$ cat src/rtl/ttt_pkg.sv
// Shared types for the TTT programming loader: instruction codes, frame header
// layout and the loader frame FSM states.
package ttt_pkg;

   localparam int INSTR_BITS     = 3;
   localparam int HDR_COUNT_BITS = 5;

   // Instruction codes carried in the frame header; codes 5..7 are reserved.
   typedef enum logic [INSTR_BITS-1:0] {
      INSTR_NOP             = 3'd0,
      INSTR_SET_GOOD_THRESH = 3'd1,
      INSTR_SET_BAD_THRESH  = 3'd2,
      INSTR_SET_DURATION    = 3'd3,
      INSTR_SET_OUTPUT      = 3'd4
   } instr_t;

   typedef enum logic [1:0] {
      IDLE,
      GET_PID,
      STREAM,
      DRAIN
   } loader_state_t;

   // A header instruction is usable only if it names a real core instruction;
   // NOP and the reserved codes make the whole frame invalid.
   function automatic logic is_valid_instr(input logic [INSTR_BITS-1:0] code);
      return (code >= 3'd1) && (code <= 3'd4);
   endfunction

endpackage

$ cat src/rtl/ttt_program_loader.sv
// Byte-serial programming transmitter: parses host frames (header, processor id,
// payload bytes) and drives the cores' programming bus one word per cycle.
module ttt_program_loader
   import ttt_pkg::*;
#(
   parameter int NUM_PROCESSORS = 10,
   parameter int PROG_WIDTH     = 8
) (
   input  logic                              clock_fast,
   input  logic                              reset,
   input  logic [PROG_WIDTH-1:0]             in_data,
   input  logic                              in_valid,
   output logic                              in_ready,
   output logic [$clog2(NUM_PROCESSORS)-1:0] processor_id,
   output instr_t                            instruction,
   output logic [PROG_WIDTH-1:0]             prog_data,
   output logic                              hold,
   output logic                              frame_done,
   output logic                              frame_error
);

   localparam int PID_W = $clog2(NUM_PROCESSORS);
   localparam logic [PROG_WIDTH-1:0] NUM_PROC_LIMIT = PROG_WIDTH'(NUM_PROCESSORS);

   loader_state_t             state_q, state_d;
   logic [HDR_COUNT_BITS-1:0] count_q, count_d;
   logic [INSTR_BITS-1:0]     hdr_instr_q, hdr_instr_d;
   logic [PID_W-1:0]          pid_q, pid_d;
   logic                      in_ready_q, in_ready_d;
   logic [PID_W-1:0]          processor_id_q, processor_id_d;
   instr_t                    instruction_q, instruction_d;
   logic [PROG_WIDTH-1:0]     prog_data_q, prog_data_d;
   logic                      hold_q, hold_d;
   logic                      frame_done_q, frame_done_d;
   logic                      frame_error_q, frame_error_d;

   logic accept;
   logic frame_bad;
   logic finish;

   assign accept    = in_valid & in_ready_q;
   assign frame_bad = (in_data >= NUM_PROC_LIMIT) || !is_valid_instr(hdr_instr_q);

   // Frame parser: walks header, id and payload, and decides what lands on the
   // programming bus in the cycle after each accepted byte.
   always_comb begin
      state_d        = state_q;
      count_d        = count_q;
      hdr_instr_d    = hdr_instr_q;
      pid_d          = pid_q;
      in_ready_d     = 1'b1;
      processor_id_d = processor_id_q;
      instruction_d  = INSTR_NOP;
      prog_data_d    = prog_data_q;
      frame_done_d   = 1'b0;
      frame_error_d  = 1'b0;
      finish         = 1'b0;

      case (state_q)
         IDLE: begin
            if (accept) begin
               hdr_instr_d = in_data[HDR_COUNT_BITS +: INSTR_BITS];
               count_d     = in_data[HDR_COUNT_BITS-1:0];
               state_d     = GET_PID;
            end
         end
         GET_PID: begin
            if (accept) begin
               pid_d = in_data[PID_W-1:0];
               if (frame_bad) begin
                  if (count_q == '0) begin
                     frame_error_d = 1'b1;
                     finish        = 1'b1;
                     state_d       = IDLE;
                  end else begin
                     state_d = DRAIN;
                  end
               end else if (count_q == '0) begin
                  instruction_d  = instr_t'(hdr_instr_q);
                  prog_data_d    = '0;
                  processor_id_d = in_data[PID_W-1:0];
                  frame_done_d   = 1'b1;
                  finish         = 1'b1;
                  state_d        = IDLE;
               end else begin
                  state_d = STREAM;
               end
            end
         end
         STREAM: begin
            if (accept) begin
               instruction_d  = instr_t'(hdr_instr_q);
               prog_data_d    = in_data;
               processor_id_d = pid_q;
               count_d        = count_q - 1'b1;
               if (count_q == HDR_COUNT_BITS'(1)) begin
                  frame_done_d = 1'b1;
                  finish       = 1'b1;
                  state_d      = IDLE;
               end
            end
         end
         DRAIN: begin
            if (accept) begin
               count_d = count_q - 1'b1;
               if (count_q == HDR_COUNT_BITS'(1)) begin
                  frame_error_d = 1'b1;
                  finish        = 1'b1;
                  state_d       = IDLE;
               end
            end
         end
         default: begin
            state_d = IDLE;
         end
      endcase

      // hold covers the whole frame plus the cycle showing its last word or
      // error pulse; a header accepted right then keeps it high.
      hold_d = (state_d != IDLE) || finish;
   end

   // State and registered outputs; reset returns the bus to its idle values at once.
   always_ff @(posedge clock_fast or negedge reset) begin
      if (!reset) begin
         state_q        <= IDLE;
         count_q        <= '0;
         hdr_instr_q    <= '0;
         pid_q          <= '0;
         in_ready_q     <= 1'b0;
         processor_id_q <= '0;
         instruction_q  <= INSTR_NOP;
         prog_data_q    <= '0;
         hold_q         <= 1'b0;
         frame_done_q   <= 1'b0;
         frame_error_q  <= 1'b0;
      end else begin
         state_q        <= state_d;
         count_q        <= count_d;
         hdr_instr_q    <= hdr_instr_d;
         pid_q          <= pid_d;
         in_ready_q     <= in_ready_d;
         processor_id_q <= processor_id_d;
         instruction_q  <= instruction_d;
         prog_data_q    <= prog_data_d;
         hold_q         <= hold_d;
         frame_done_q   <= frame_done_d;
         frame_error_q  <= frame_error_d;
      end
   end

   assign in_ready     = in_ready_q;
   assign processor_id = processor_id_q;
   assign instruction  = instruction_q;
   assign prog_data    = prog_data_q;
   assign hold         = hold_q;
   assign frame_done   = frame_done_q;
   assign frame_error  = frame_error_q;

endmodule

$ cat config.mk
export PLATFORM = asap7
export DESIGN_NAME = ttt_program_loader
export DESIGN_NICKNAME = d
export VERILOG_FILES = /design/src/rtl/ttt_pkg.sv /design/src/rtl/ttt_program_loader.sv
export SDC_FILE = /design/constraint.sdc
export NUM_CORES = 1
export LEC_CHECK = 0
export BUFFER_PORTS_ARGS = -buffer_cell BUFx4_ASAP7_75t_R
export CORE_ASPECT_RATIO = 1.4
export CORE_UTILIZATION = 25
export CORNER = WC
export DETAILED_ROUTE_END_ITERATION = 6
export GPL_TIMING_DRIVEN = 1
export PLACE_DENSITY = 0.49
export SYNTH_ARGS = -nofsm -noshare
export SYNTH_HDL_FRONTEND = slang
export SYNTH_SLANG_ARGS = --single-unit
$ cat constraint.sdc
# times in ps, capacitances in fF
create_clock -name clock_fast -period 510 [get_ports clock_fast]
set_input_delay 102 -clock clock_fast [delete_from_list [all_inputs] [get_ports clock_fast]]
set_output_delay 102 -clock clock_fast [all_outputs]
set_load 0.5 [all_outputs]
==> results.py, run 1 <==
metrics = {
    "floorplan": {
        "dieWidth_um": 10.83,
        "core_area_um2": 106.9,
        "initial_core_util_pct": 25.51,
        "ioPinCount": 30,
        "die_y_um": 14.36,
        "die-area_um2": 155.5,
        "num_rows": 45,
    },
    "clock_network": {
        "cts_root_buf": "BUFx4",
        "postCtsSetupBuffers": 0,
        "cts_max_path_buffers": 2,
        "htreeDepth": 2,
        "cts_resized": 0,
        "cts_tree": "done",
        "cts_sinks": 33,
        "clk_latency_ps": 80,
        "holdBufCountCts": 0,
        "cts_made_buffers": 5,
        "cts.clk_slew.worst_paths_ps": 31,
    },
    "yosys": {
        "ys_warn_count": 1,
        "synth_area_leaders": "DFFASRHQNx1 (46%), AOI211x1 (7.7%), AO21x1 (6.4%)",
        "synth_comb_area_leader": "compound AO/OA/AOI/OAI gates",
        "synthAdderAreaFrac_pct": 0,
        "ys_ff_latch": 33,
        "syn_avg_cell_area_um2": 0.1436,
        "synth_area_um2": 27.28,
        "synth_simple_gate_area_share_pct": 16.25,
        "yosysUniqueCellTypes": 29,
        "yosysTopAreaCell": "DFFASRHQNx1",
        "syn_inst": 190,
        "ys_seq_area_share_pct": 45.86,
        "synthXorXnorAreaFrac_pct": 0,
        "synth_compound_area_share_pct": 28.27,
        "yosysTopAreaCellShare_pct": 45.86,
    },
    "power": {
        "p_clk_share_pct": 17.9,
        "worst_ir_drop_vdd_mv": 1.684,
        "intPower_mw": 0.1903,
        "p_sw_mw": 0.09311,
        "p_comb_share_pct": 44.1,
        "seqPwrFrac_pct": 38.0,
        "power-per-cell-area_nw_per_um2": 8194,
        "p_total_mw": 0.2837,
        "p_sw_share_pct": 32.81,
        "p_leak_nw": 312.6,
    },
    "critical_path": {
        "critPathTopFamily": "simple AND/OR/NAND/NOR gates",
        "cp_max_fo": 13,
        "cp-start-kind": "flip-flop",
        "cpPeakStageDelay_ps": 121,
        "critPathCaptureType": "flip-flop",
        "worstSetupPathType": "reg -> reg",
        "crit_path_cell_trace": "AND5x2 -> AND5x2 -> BUFx2 -> AOI211x1 -> AO21x2",
        "crit_top_cell": "AND5x2",
        "required_ps": 582,
        "arrival_ps": 505,
        "critPathBufInv": 1,
        "slowest_stage": "DFFASRHQNx1",
    },
    "hold_path": {
        "hold_class": "in -> async",
    },
    "timing": {
        "skew_ps": 5.966,
        "min_period_ps": 433.2,
        "final_hold_viol_count": 0,
        "fin_tns_setup_ps": 0,
        "period_share_pct": 84.94,
        "rsz0062_at_grt": "no",
        "worst_pin_slew_ps": 142.3,
        "slew_viol_final": 0,
        "max_freq_ghz": 2.309,
        "slew_headroom_pct": 55.54,
        "holdWs_ps": 43.10,
        "setup_viol": 0,
        "finalWorstSetupSlack_ps": 76.82,
    },
    "routing": {
        "viasPerCell": 5.406,
        "drc": 0,
        "totalWireLength_um": 544,
        "drt_iter0_drc": 46,
        "vias": 1849,
        "detail-route-antenna-nets": 0,
        "drt_pass1_iterations": 4,
        "wl_per_cell_um": 1.591,
    },
    "placed_design": {
        "placed_cell_area_um2": 33.56,
        "dp_slack_ps": 83.42,
        "place_congestion": 0.5044,
        "place_hpwl_um": 411.6,
        "port-buffer-count": 29,
    },
    "layout": {
        "fin_area_um2": 34.63,
        "mostFrequentLayoutCells": "BUFx4 (34), TIEHIx1 (34), DFFASRHQNx1 (33), INVx1 (32), AO21x1 (20)",
        "fillCellCount": 562,
        "antenna_cells": 0,
        "area_growth_syn_to_layout_pct": 26.94,
        "drive_above_1_share_pct": 29.76,
        "nets": 262,
    },
    "global_routing": {
        "overflow": 0,
        "first_global_vias": 1844,
        "grt_pass1_wl_um": 914,
        "grt_max_degree": 34,
        "grt.total_usage_pct": 4.645,
    },
    "job": {
        "cap_violations": 0,
    },
    "outcome": {
        "status": "complete, no violations",
    },
}
path summary, 6_finish.rpt:
check,startpoint,end,slack [ps],cells past startpoint
min,reset,processor_id[0]$_DFFE_PN0P_,43,1
min reg2reg,pid_q[0]$_DFFE_PN0P_,pid_q[0]$_DFFE_PN0P_,104,2
max in group asynchronous,reset,hdr_instr_q[2]$_DFFE_PN0P_,433,1
max reg2reg,count_q[2]$_DFFE_PN0P_,processor_id[3]$_DFFE_PN0P_,77,5
min in group clock_fast,in_data[6],hdr_instr_q[1]$_DFFE_PN0P_,67,2
max,count_q[2]$_DFFE_PN0P_,processor_id[3]$_DFFE_PN0P_,77,5
logic make-up after synthesis:
kind of cell	after synthesis
simple gates	44
flops	33
compound gates	66
buf+inv	46
other cells	1
power by group through the flow:
stage | clock [mW] | combinational, mW | sequential (mW)
final | 0.0507 | 0.125 | 0.108
after global routing | 0.0537 | 0.133 | 0.110
after CTS | 0.0519 | 0.126 | 0.109
after detailed placement | 0 | 0.126 | 0.110
after global placement | 0 | 0.126 | 0.110
after floorplan | 0 | 0.0938 | 0.107
flip-flops by register name, indices dropped and copies added, names as in the netlist, 2 cells and up:
| register | count |
|---|---|
| processor_id | 4 |
| count_q | 5 |
| hdr_instr_q | 3 |
| instruction | 3 |
| prog_data | 8 |
| state_q | 2 |
| pid_q | 4 |
through the flow:
stage	utilization, %	std cells
after floorplan	-	223
after global placement	31.38	334
after detailed placement	31.38	334
after CTS	32.38	342
after global routing	32.38	342
final	32.38	342
area by class of cell:
| type | count | area [um2] | share of cell area, % |
|---|---|---|---|
| sequential | 33 | 12.51 | 36.13 |
| timing repair buffer | 35 | 3.397 | 9.811 |
| clock buffer | 8 | 1.064 | 3.074 |
| multi-input combinational | 110 | 12.15 | 35.07 |
| inverter | 32 | 1.400 | 4.042 |
| tap | 90 | 2.624 | 7.579 |
| tie | 34 | 1.487 | 4.295 |
cell usage after synthesis:
cell type and number:
AO32x1 4, AND2x2 9, AO22x1 2, BUFx3 1
AND3x1 14, OR4x1 2, AO222x2 1, AO221x1 1
AOI21x1 4, AO21x2 8, DFFASRHQNx1 33, AO21x1 20
AND5x1 2, OR3x1 1, OA211x2 2, INVx1 32
OR2x2 1, TIEHIx1 1, BUFx2 11, AOI211x1 12
NAND3x1 1, OA21x2 9, OAI21x1 2, OAI22x1 1
AND4x1 1, NAND2x1 8, NOR2x1 3, AND5x2 2
BUFx6f 2
routing by layer:
layer	GRT usage (%)	wire length, um
M7	0	0
M6	0	0
M5	2.321	26
M4	1.317	25
M3	9.656	292
M2	9.255	200
(Power assumes the default switching activity.)
==> inputs of run 2 (changes only) <==
Settings changed: PLACE_DENSITY 0.49 to 0.51.
Clock period 510 ps to 363 ps, I/O delays scaled along.
==> run 2 against run 1 <==
Setup slack worse by 71 ps; sequential power up 35%; core utilization up 1.8 points; clock power up 15%; fmax up 21%; critical path type unchanged; combinational power up 60%; via count up 8.5%; clock skew down 1.2 ps; routed wire length up 7.4%; design area up 5.6%; die area unchanged.
==> results.py, run 2 (synthesis results as in run 1) <==
metrics = {
    "outcome": {
        "status": "complete, no violations",
    },
    "routing": {
        "detail-route-antenna-nets": 0,
        "drc": 0,
        "vias": 2006,
        "totalWireLength_um": 584,
        "m4_length_um": 26,
        "top_layer_used": "M5",
        "viasPerCell": 5.511,
        "wl_m2_um": 205,
        "drt_pass1_iterations": 4,
        "drt_iter0_drc": 52,
        "dr_wl_m3_um": 325,
        "wl_per_cell_um": 1.604,
    },
    "floorplan": {
        "initial_core_util_pct": 25.51,
        "die_y_um": 14.36,
        "die-area_um2": 155.5,
        "dieWidth_um": 10.83,
        "ioPinCount": 30,
        "num_rows": 45,
        "core_area_um2": 106.9,
    },
    "placed_design": {
        "place_congestion": 0.5056,
        "place_hpwl_um": 437.9,
        "placedCellCount": 353,
        "port-buffer-count": 29,
    },
    "clock_network": {
        "cts_made_buffers": 5,
        "holdBufCountCts": 0,
        "cts_tree": "done",
        "cts_root_buf": "BUFx4",
        "cts_sinks": 33,
        "cts_max_path_buffers": 2,
        "cts.clk_slew.worst_paths_ps": 30,
        "clk_latency_ps": 79,
        "htreeDepth": 2,
    },
    "timing": {
        "min_period_ps": 357.3,
        "slew_headroom_pct": 61.51,
        "slew_viol_final": 0,
        "holdWs_ps": 13.04,
        "skew_ps": 4.755,
        "max_freq_ghz": 2.799,
        "final_hold_viol_count": 0,
        "worst_pin_slew_ps": 123.2,
        "fin_tns_setup_ps": 0,
        "period_share_pct": 98.43,
        "rsz0062_at_grt": "yes",
        "setup_viol": 0,
    },
    "layout": {
        "stdcell_count": 364,
        "regArea_um2": 12.51,
        "nets": 284,
        "largest_reg_flops": 8,
        "drive_above_1_share_pct": 36.13,
        "antenna_cells": 0,
        "area_growth_syn_to_layout_pct": 33.99,
        "fillCellCount": 539,
        "multi_input_area_um2": 12.42,
        "mostFrequentLayoutCells": "BUFx4 (34), TIEHIx1 (34), DFFASRHQNx1 (33), INVx1 (31)",
    },
    "power": {
        "worst_ir_drop_vdd_mv": 2.096,
        "power-per-cell-area_nw_per_um2": 11060,
        "p_total_mw": 0.4043,
        "p_leak_nw": 349.0,
    },
    "global_routing": {
        "overflow": 0,
        "grt.total_usage_pct": 4.699,
        "grt_max_degree": 34,
        "first_global_vias": 1821,
        "grt_pass1_wl_um": 909,
    },
    "critical_path": {
        "cpPeakStageDelay_ps": 110,
        "crit_path_cell_trace": "AO21x1 -> AND5x2 -> BUFx6f -> OR4x1 -> AOI21x1",
        "critPathCaptureType": "flip-flop",
        "required_ps": 413,
        "slowest_stage": "DFFASRHQNx1",
        "cp-start-kind": "flip-flop",
        "crit_path_end": "frame_error$_DFF_PN0_",
        "r2r-start": "hdr_instr_q[0]$_DFFE_PN0P_",
        "r2r_setup_slack_ps": 6,
        "r2r_cells": 5,
        "crit_start": "hdr_instr_q[0]$_DFFE_PN0P_",
        "arrival_ps": 407,
        "r2r_end": "frame_error$_DFF_PN0_",
        "cp_max_fo": 15,
        "worstSetupPathType": "reg -> reg",
    },
    "hold_path": {
        "hold_class": "in -> async",
    },
    "job": {
        "cap_violations": 0,
    },
}
run 2: worst min path at each step:
stage	start	to	slack [ps]	depth (start not counted)
finish	reset	in_ready$_DFF_PN0_	13	1
global route	reset	in_ready$_DFF_PN0_	13	1
CTS	reset	in_ready$_DFF_PN0_	14	1
detailed placement	pid_q[0]$_DFFE_PN0P_	pid_q[0]$_DFFE_PN0P_	103	2
global placement	pid_q[2]$_DFFE_PN0P_	pid_q[2]$_DFFE_PN0P_	103	2
floorplan	reset	count_q[0]$_DFFE_PN0P_	44	0
run 2: what timing repair did:
| item | in CTS | in global routing |
|---|---|---|
| endpoints found under the setup margin | 21 | 16 |
| resized for setup | 3 | 3 |
| setup buffers | 2 | 0 |
| gates cloned | 0 | 1 |
| pin swaps | 0 | 1 |
| hold endpoints to repair | 0 | 0 |
run 2: area by class of cell:
| type | count | share of cell area, % |
|---|---|---|
| clock buffers | 7 | 2.074 |
| clock inverters | 1 | 0.1994 |
| repair buffers | 56 | 14.40 |
| well taps | 90 | 7.180 |
| multi-input cells | 111 | 33.98 |
| tie cells | 34 | 4.069 |
| flip-flops and latches | 33 | 34.22 |
| inverters | 32 | 3.869 |
run 2: critical path: cells and delay by family (launching register included):
| kind | cells | cell delay [ps] |
|---|---|---|
| compound gates | 2 | 64 |
| flops | 1 | 110 |
| simple gates | 2 | 112 |
| buf+inv | 1 | 40 |
run 2: stage by stage:
| stage | instance area (um2) | setup slack, ps | util (%) |
|---|---|---|---|
| finish | 36.55 | 5.698 | 34.18 |
| global route | 36.55 | -6.209 | 34.18 |
| CTS | 36.25 | 0.6200 | 33.89 |
| detailed placement | 35.14 | -14.77 | 32.86 |
| global placement | 35.14 | -9.582 | 32.86 |
| floorplan | 28.72 | -32.65 | - |
run 2: layer usage:
layer / vias to the layer above / track usage (%)
M4: 25 / 0.9946
M6: 0 / 0
M2: 1117 / 9.170
M5: 0 / 2.374
M1: 786 / -
M7: - / 0
M3: 78 / 10.14
run 2: report_power, final:
group | internal, mW | leakage [nW] | switching (mW)
combinational | 0.115 | 259 | 0.0851
sequential | 0.123 | 76.8 | 0.0229
clock | 0.0296 | 13.6 | 0.0285
==> inputs of run 3 (changes only) <==
Settings changed: PLACE_DENSITY 0.51 to 0.53.
==> run 3 against run 2 <==
Die area unchanged; sequential cell count is the same; clock skew decreased by 1.1 ps; register-to-register slack about the same; combinational power about the same; critical path depth fell by 1; non-clock buffer count fell by 3; sequential power hardly changed; routed wire length is 6.7% lower; design area decreased by 0.60%; setup slack gained 1.3 ps; critical path type unchanged; largest power group unchanged; highest routed layer unchanged.
==> results.py, run 3 (synthesis results as in run 1) <==
metrics = {
    "critical_path": {
        "r2r_cells": 4,
        "cp_max_fo": 7,
        "r2r_setup_slack_ps": 7,
        "r2r-start": "count_q[4]$_DFFE_PN0P_",
        "r2r_end": "prog_data[5]$_DFFE_PN0P_",
        "critPathCaptureType": "flip-flop",
        "cp-start-kind": "flip-flop",
        "required_ps": 412,
        "worstSetupPathType": "reg -> reg",
        "arrival_ps": 405,
    },
    "routing": {
        "detail-route-antenna-nets": 0,
        "wl_per_cell_um": 1.514,
        "drc": 0,
        "drt_pass1_iterations": 3,
        "totalWireLength_um": 545,
        "drt_iter0_drc": 43,
        "vias": 1924,
        "viasPerCell": 5.344,
    },
    "global_routing": {
        "use_m2_pct": 8.261,
        "overflow": 0,
        "grt.total_usage_pct": 4.452,
        "grt_pass1_wl_um": 884,
        "grt_use_m4_pct": 1.156,
        "use_m3_pct": 9.888,
        "grt.busiest_layer": "M3",
        "first_global_vias": 1920,
        "grt_max_degree": 34,
    },
    "layout": {
        "final_common_cell": "TIEHIx1",
        "nets": 281,
        "post-route-util_pct": 33.97,
        "mostFrequentLayoutCells": "TIEHIx1 (34), BUFx4 (33), DFFASRHQNx1 (33), INVx1 (31), AO21x1 (21)",
        "drive_above_1_share_pct": 35.19,
        "largest_reg_flops": 8,
        "fin_area_um2": 36.33,
        "area_growth_syn_to_layout_pct": 33.19,
        "antenna_cells": 0,
    },
    "timing": {
        "setup_viol": 0,
        "max_freq_ghz": 2.809,
        "min_period_ps": 356.0,
        "fin_tns_setup_ps": 0,
        "worst_pin_slew_ps": 120.4,
        "slew_headroom_pct": 62.39,
        "finalWorstSetupSlack_ps": 7.021,
        "skew_ps": 3.636,
        "rsz0062_at_grt": "yes",
        "period_share_pct": 98.07,
        "final_hold_viol_count": 0,
        "slew_viol_final": 0,
    },
    "clock_network": {
        "htreeDepth": 2,
        "cts_max_path_buffers": 2,
        "cts_root_buf": "BUFx4",
        "cts_made_buffers": 5,
        "cts.clk_slew.worst_paths_ps": 30,
        "cts_tree": "done",
        "cts_sinks": 33,
        "clk_latency_ps": 77,
    },
    "floorplan": {
        "num_rows": 45,
        "die_y_um": 14.36,
        "ioPinCount": 30,
        "die-area_um2": 155.5,
        "initial_core_util_pct": 25.51,
        "dieWidth_um": 10.83,
        "core_area_um2": 106.9,
    },
    "placed_design": {
        "place_congestion": 0.5192,
        "place_hpwl_um": 429.2,
        "placed_cell_area_um2": 35.08,
        "port-buffer-count": 29,
        "dp_slack_ps": -3.037,
    },
    "outcome": {
        "status": "complete, no violations",
    },
    "hold_path": {
        "hold_class": "in -> async",
    },
    "power": {
        "worst_ir_drop_vdd_mv": 2.252,
        "power-per-cell-area_nw_per_um2": 11030,
        "p_total_mw": 0.4009,
        "p_leak_nw": 346.7,
    },
    "job": {
        "cap_violations": 0,
    },
}
[run 3: cell count changes in the layout (fill, tap and decap cells not counted)]
cell | previous run | this run
BUFx4f | 0 | 1
BUFx2 | 21 | 18
BUFx4 | 34 | 33
BUFx3 | 3 | 2
INVx3 | 1 | 0
BUFx6f | 4 | 5
[run 3: per-stage QoR]
stage	std cells	hold WS, ps
6_report	360	13.15
5_1_grt	360	14.49
4_1_cts	359	12.50
3_5_place_dp	351	102.6
3_3_place_gp	351	103.0
2_1_floorplan	223	44.35
[run 3: what timing repair did]
| item | CTS | global route |
|---|---|---|
| pin swaps | 0 | 1 |
| gates cloned | 0 | 1 |
| hold buffers | 0 | 0 |
| gates resized for setup | 3 | 5 |
| setup buffers | 1 | 0 |
| endpoints found under the setup margin | 16 | 20 |
[run 3: area by class of cell]
class / count / area (um2)
Tie cell: 34 / 1.487
Sequential cell: 33 / 12.51
Timing Repair Buffer: 53 / 5.118
Clock buffer: 7 / 0.7582
Tap cell: 90 / 2.624
Inverter: 32 / 1.414
Fill cell: 552 / 70.61
Multi-Input combinational cell: 111 / 12.42
[run 3: how the worst max path moves through the flow]
stage / start / to / slack (ps) / cells past startpoint
4_1_cts: in_ready$_DFF_PN0_ / in_ready / 0.3 / 3
3_3_place_gp: count_q[0]$_DFFE_PN0P_ / prog_data[7]$_DFFE_PN0P_ / -0.4 / 5
3_5_place_dp: count_q[0]$_DFFE_PN0P_ / prog_data[4]$_DFFE_PN0P_ / -3 / 5
2_1_floorplan: count_q[2]$_DFFE_PN0P_ / processor_id[3]$_DFFE_PN0P_ / -33 / 5
5_1_grt: hdr_instr_q[1]$_DFFE_PN0P_ / frame_error$_DFF_PN0_ / -7 / 5
6_report: count_q[4]$_DFFE_PN0P_ / prog_data[5]$_DFFE_PN0P_ / 7 / 4
[run 3: layer usage]
metal	share of wire, %	up-vias	wire length, um
M1	-	779	-
M2	34	1064	187
M3	56	54	307
M4	4.6	27	25
M5	4.6	0	25
M6	0	0	0
M7	0	-	0
[run 3: report_power, final]
part	internal, mW	leakage [nW]	switching (mW)
clock network	0.0287	12.5	0.0263
registers	0.123	76.8	0.0230
logic	0.115	257	0.0845
total	0.267	347	0.134
[run 3: critical path: stages, from the launching register on]
cell,delay [ps]
DFFASRHQNx1,96
AND5x2,68
AND5x2,61
AO21x1,60
AO21x2,42
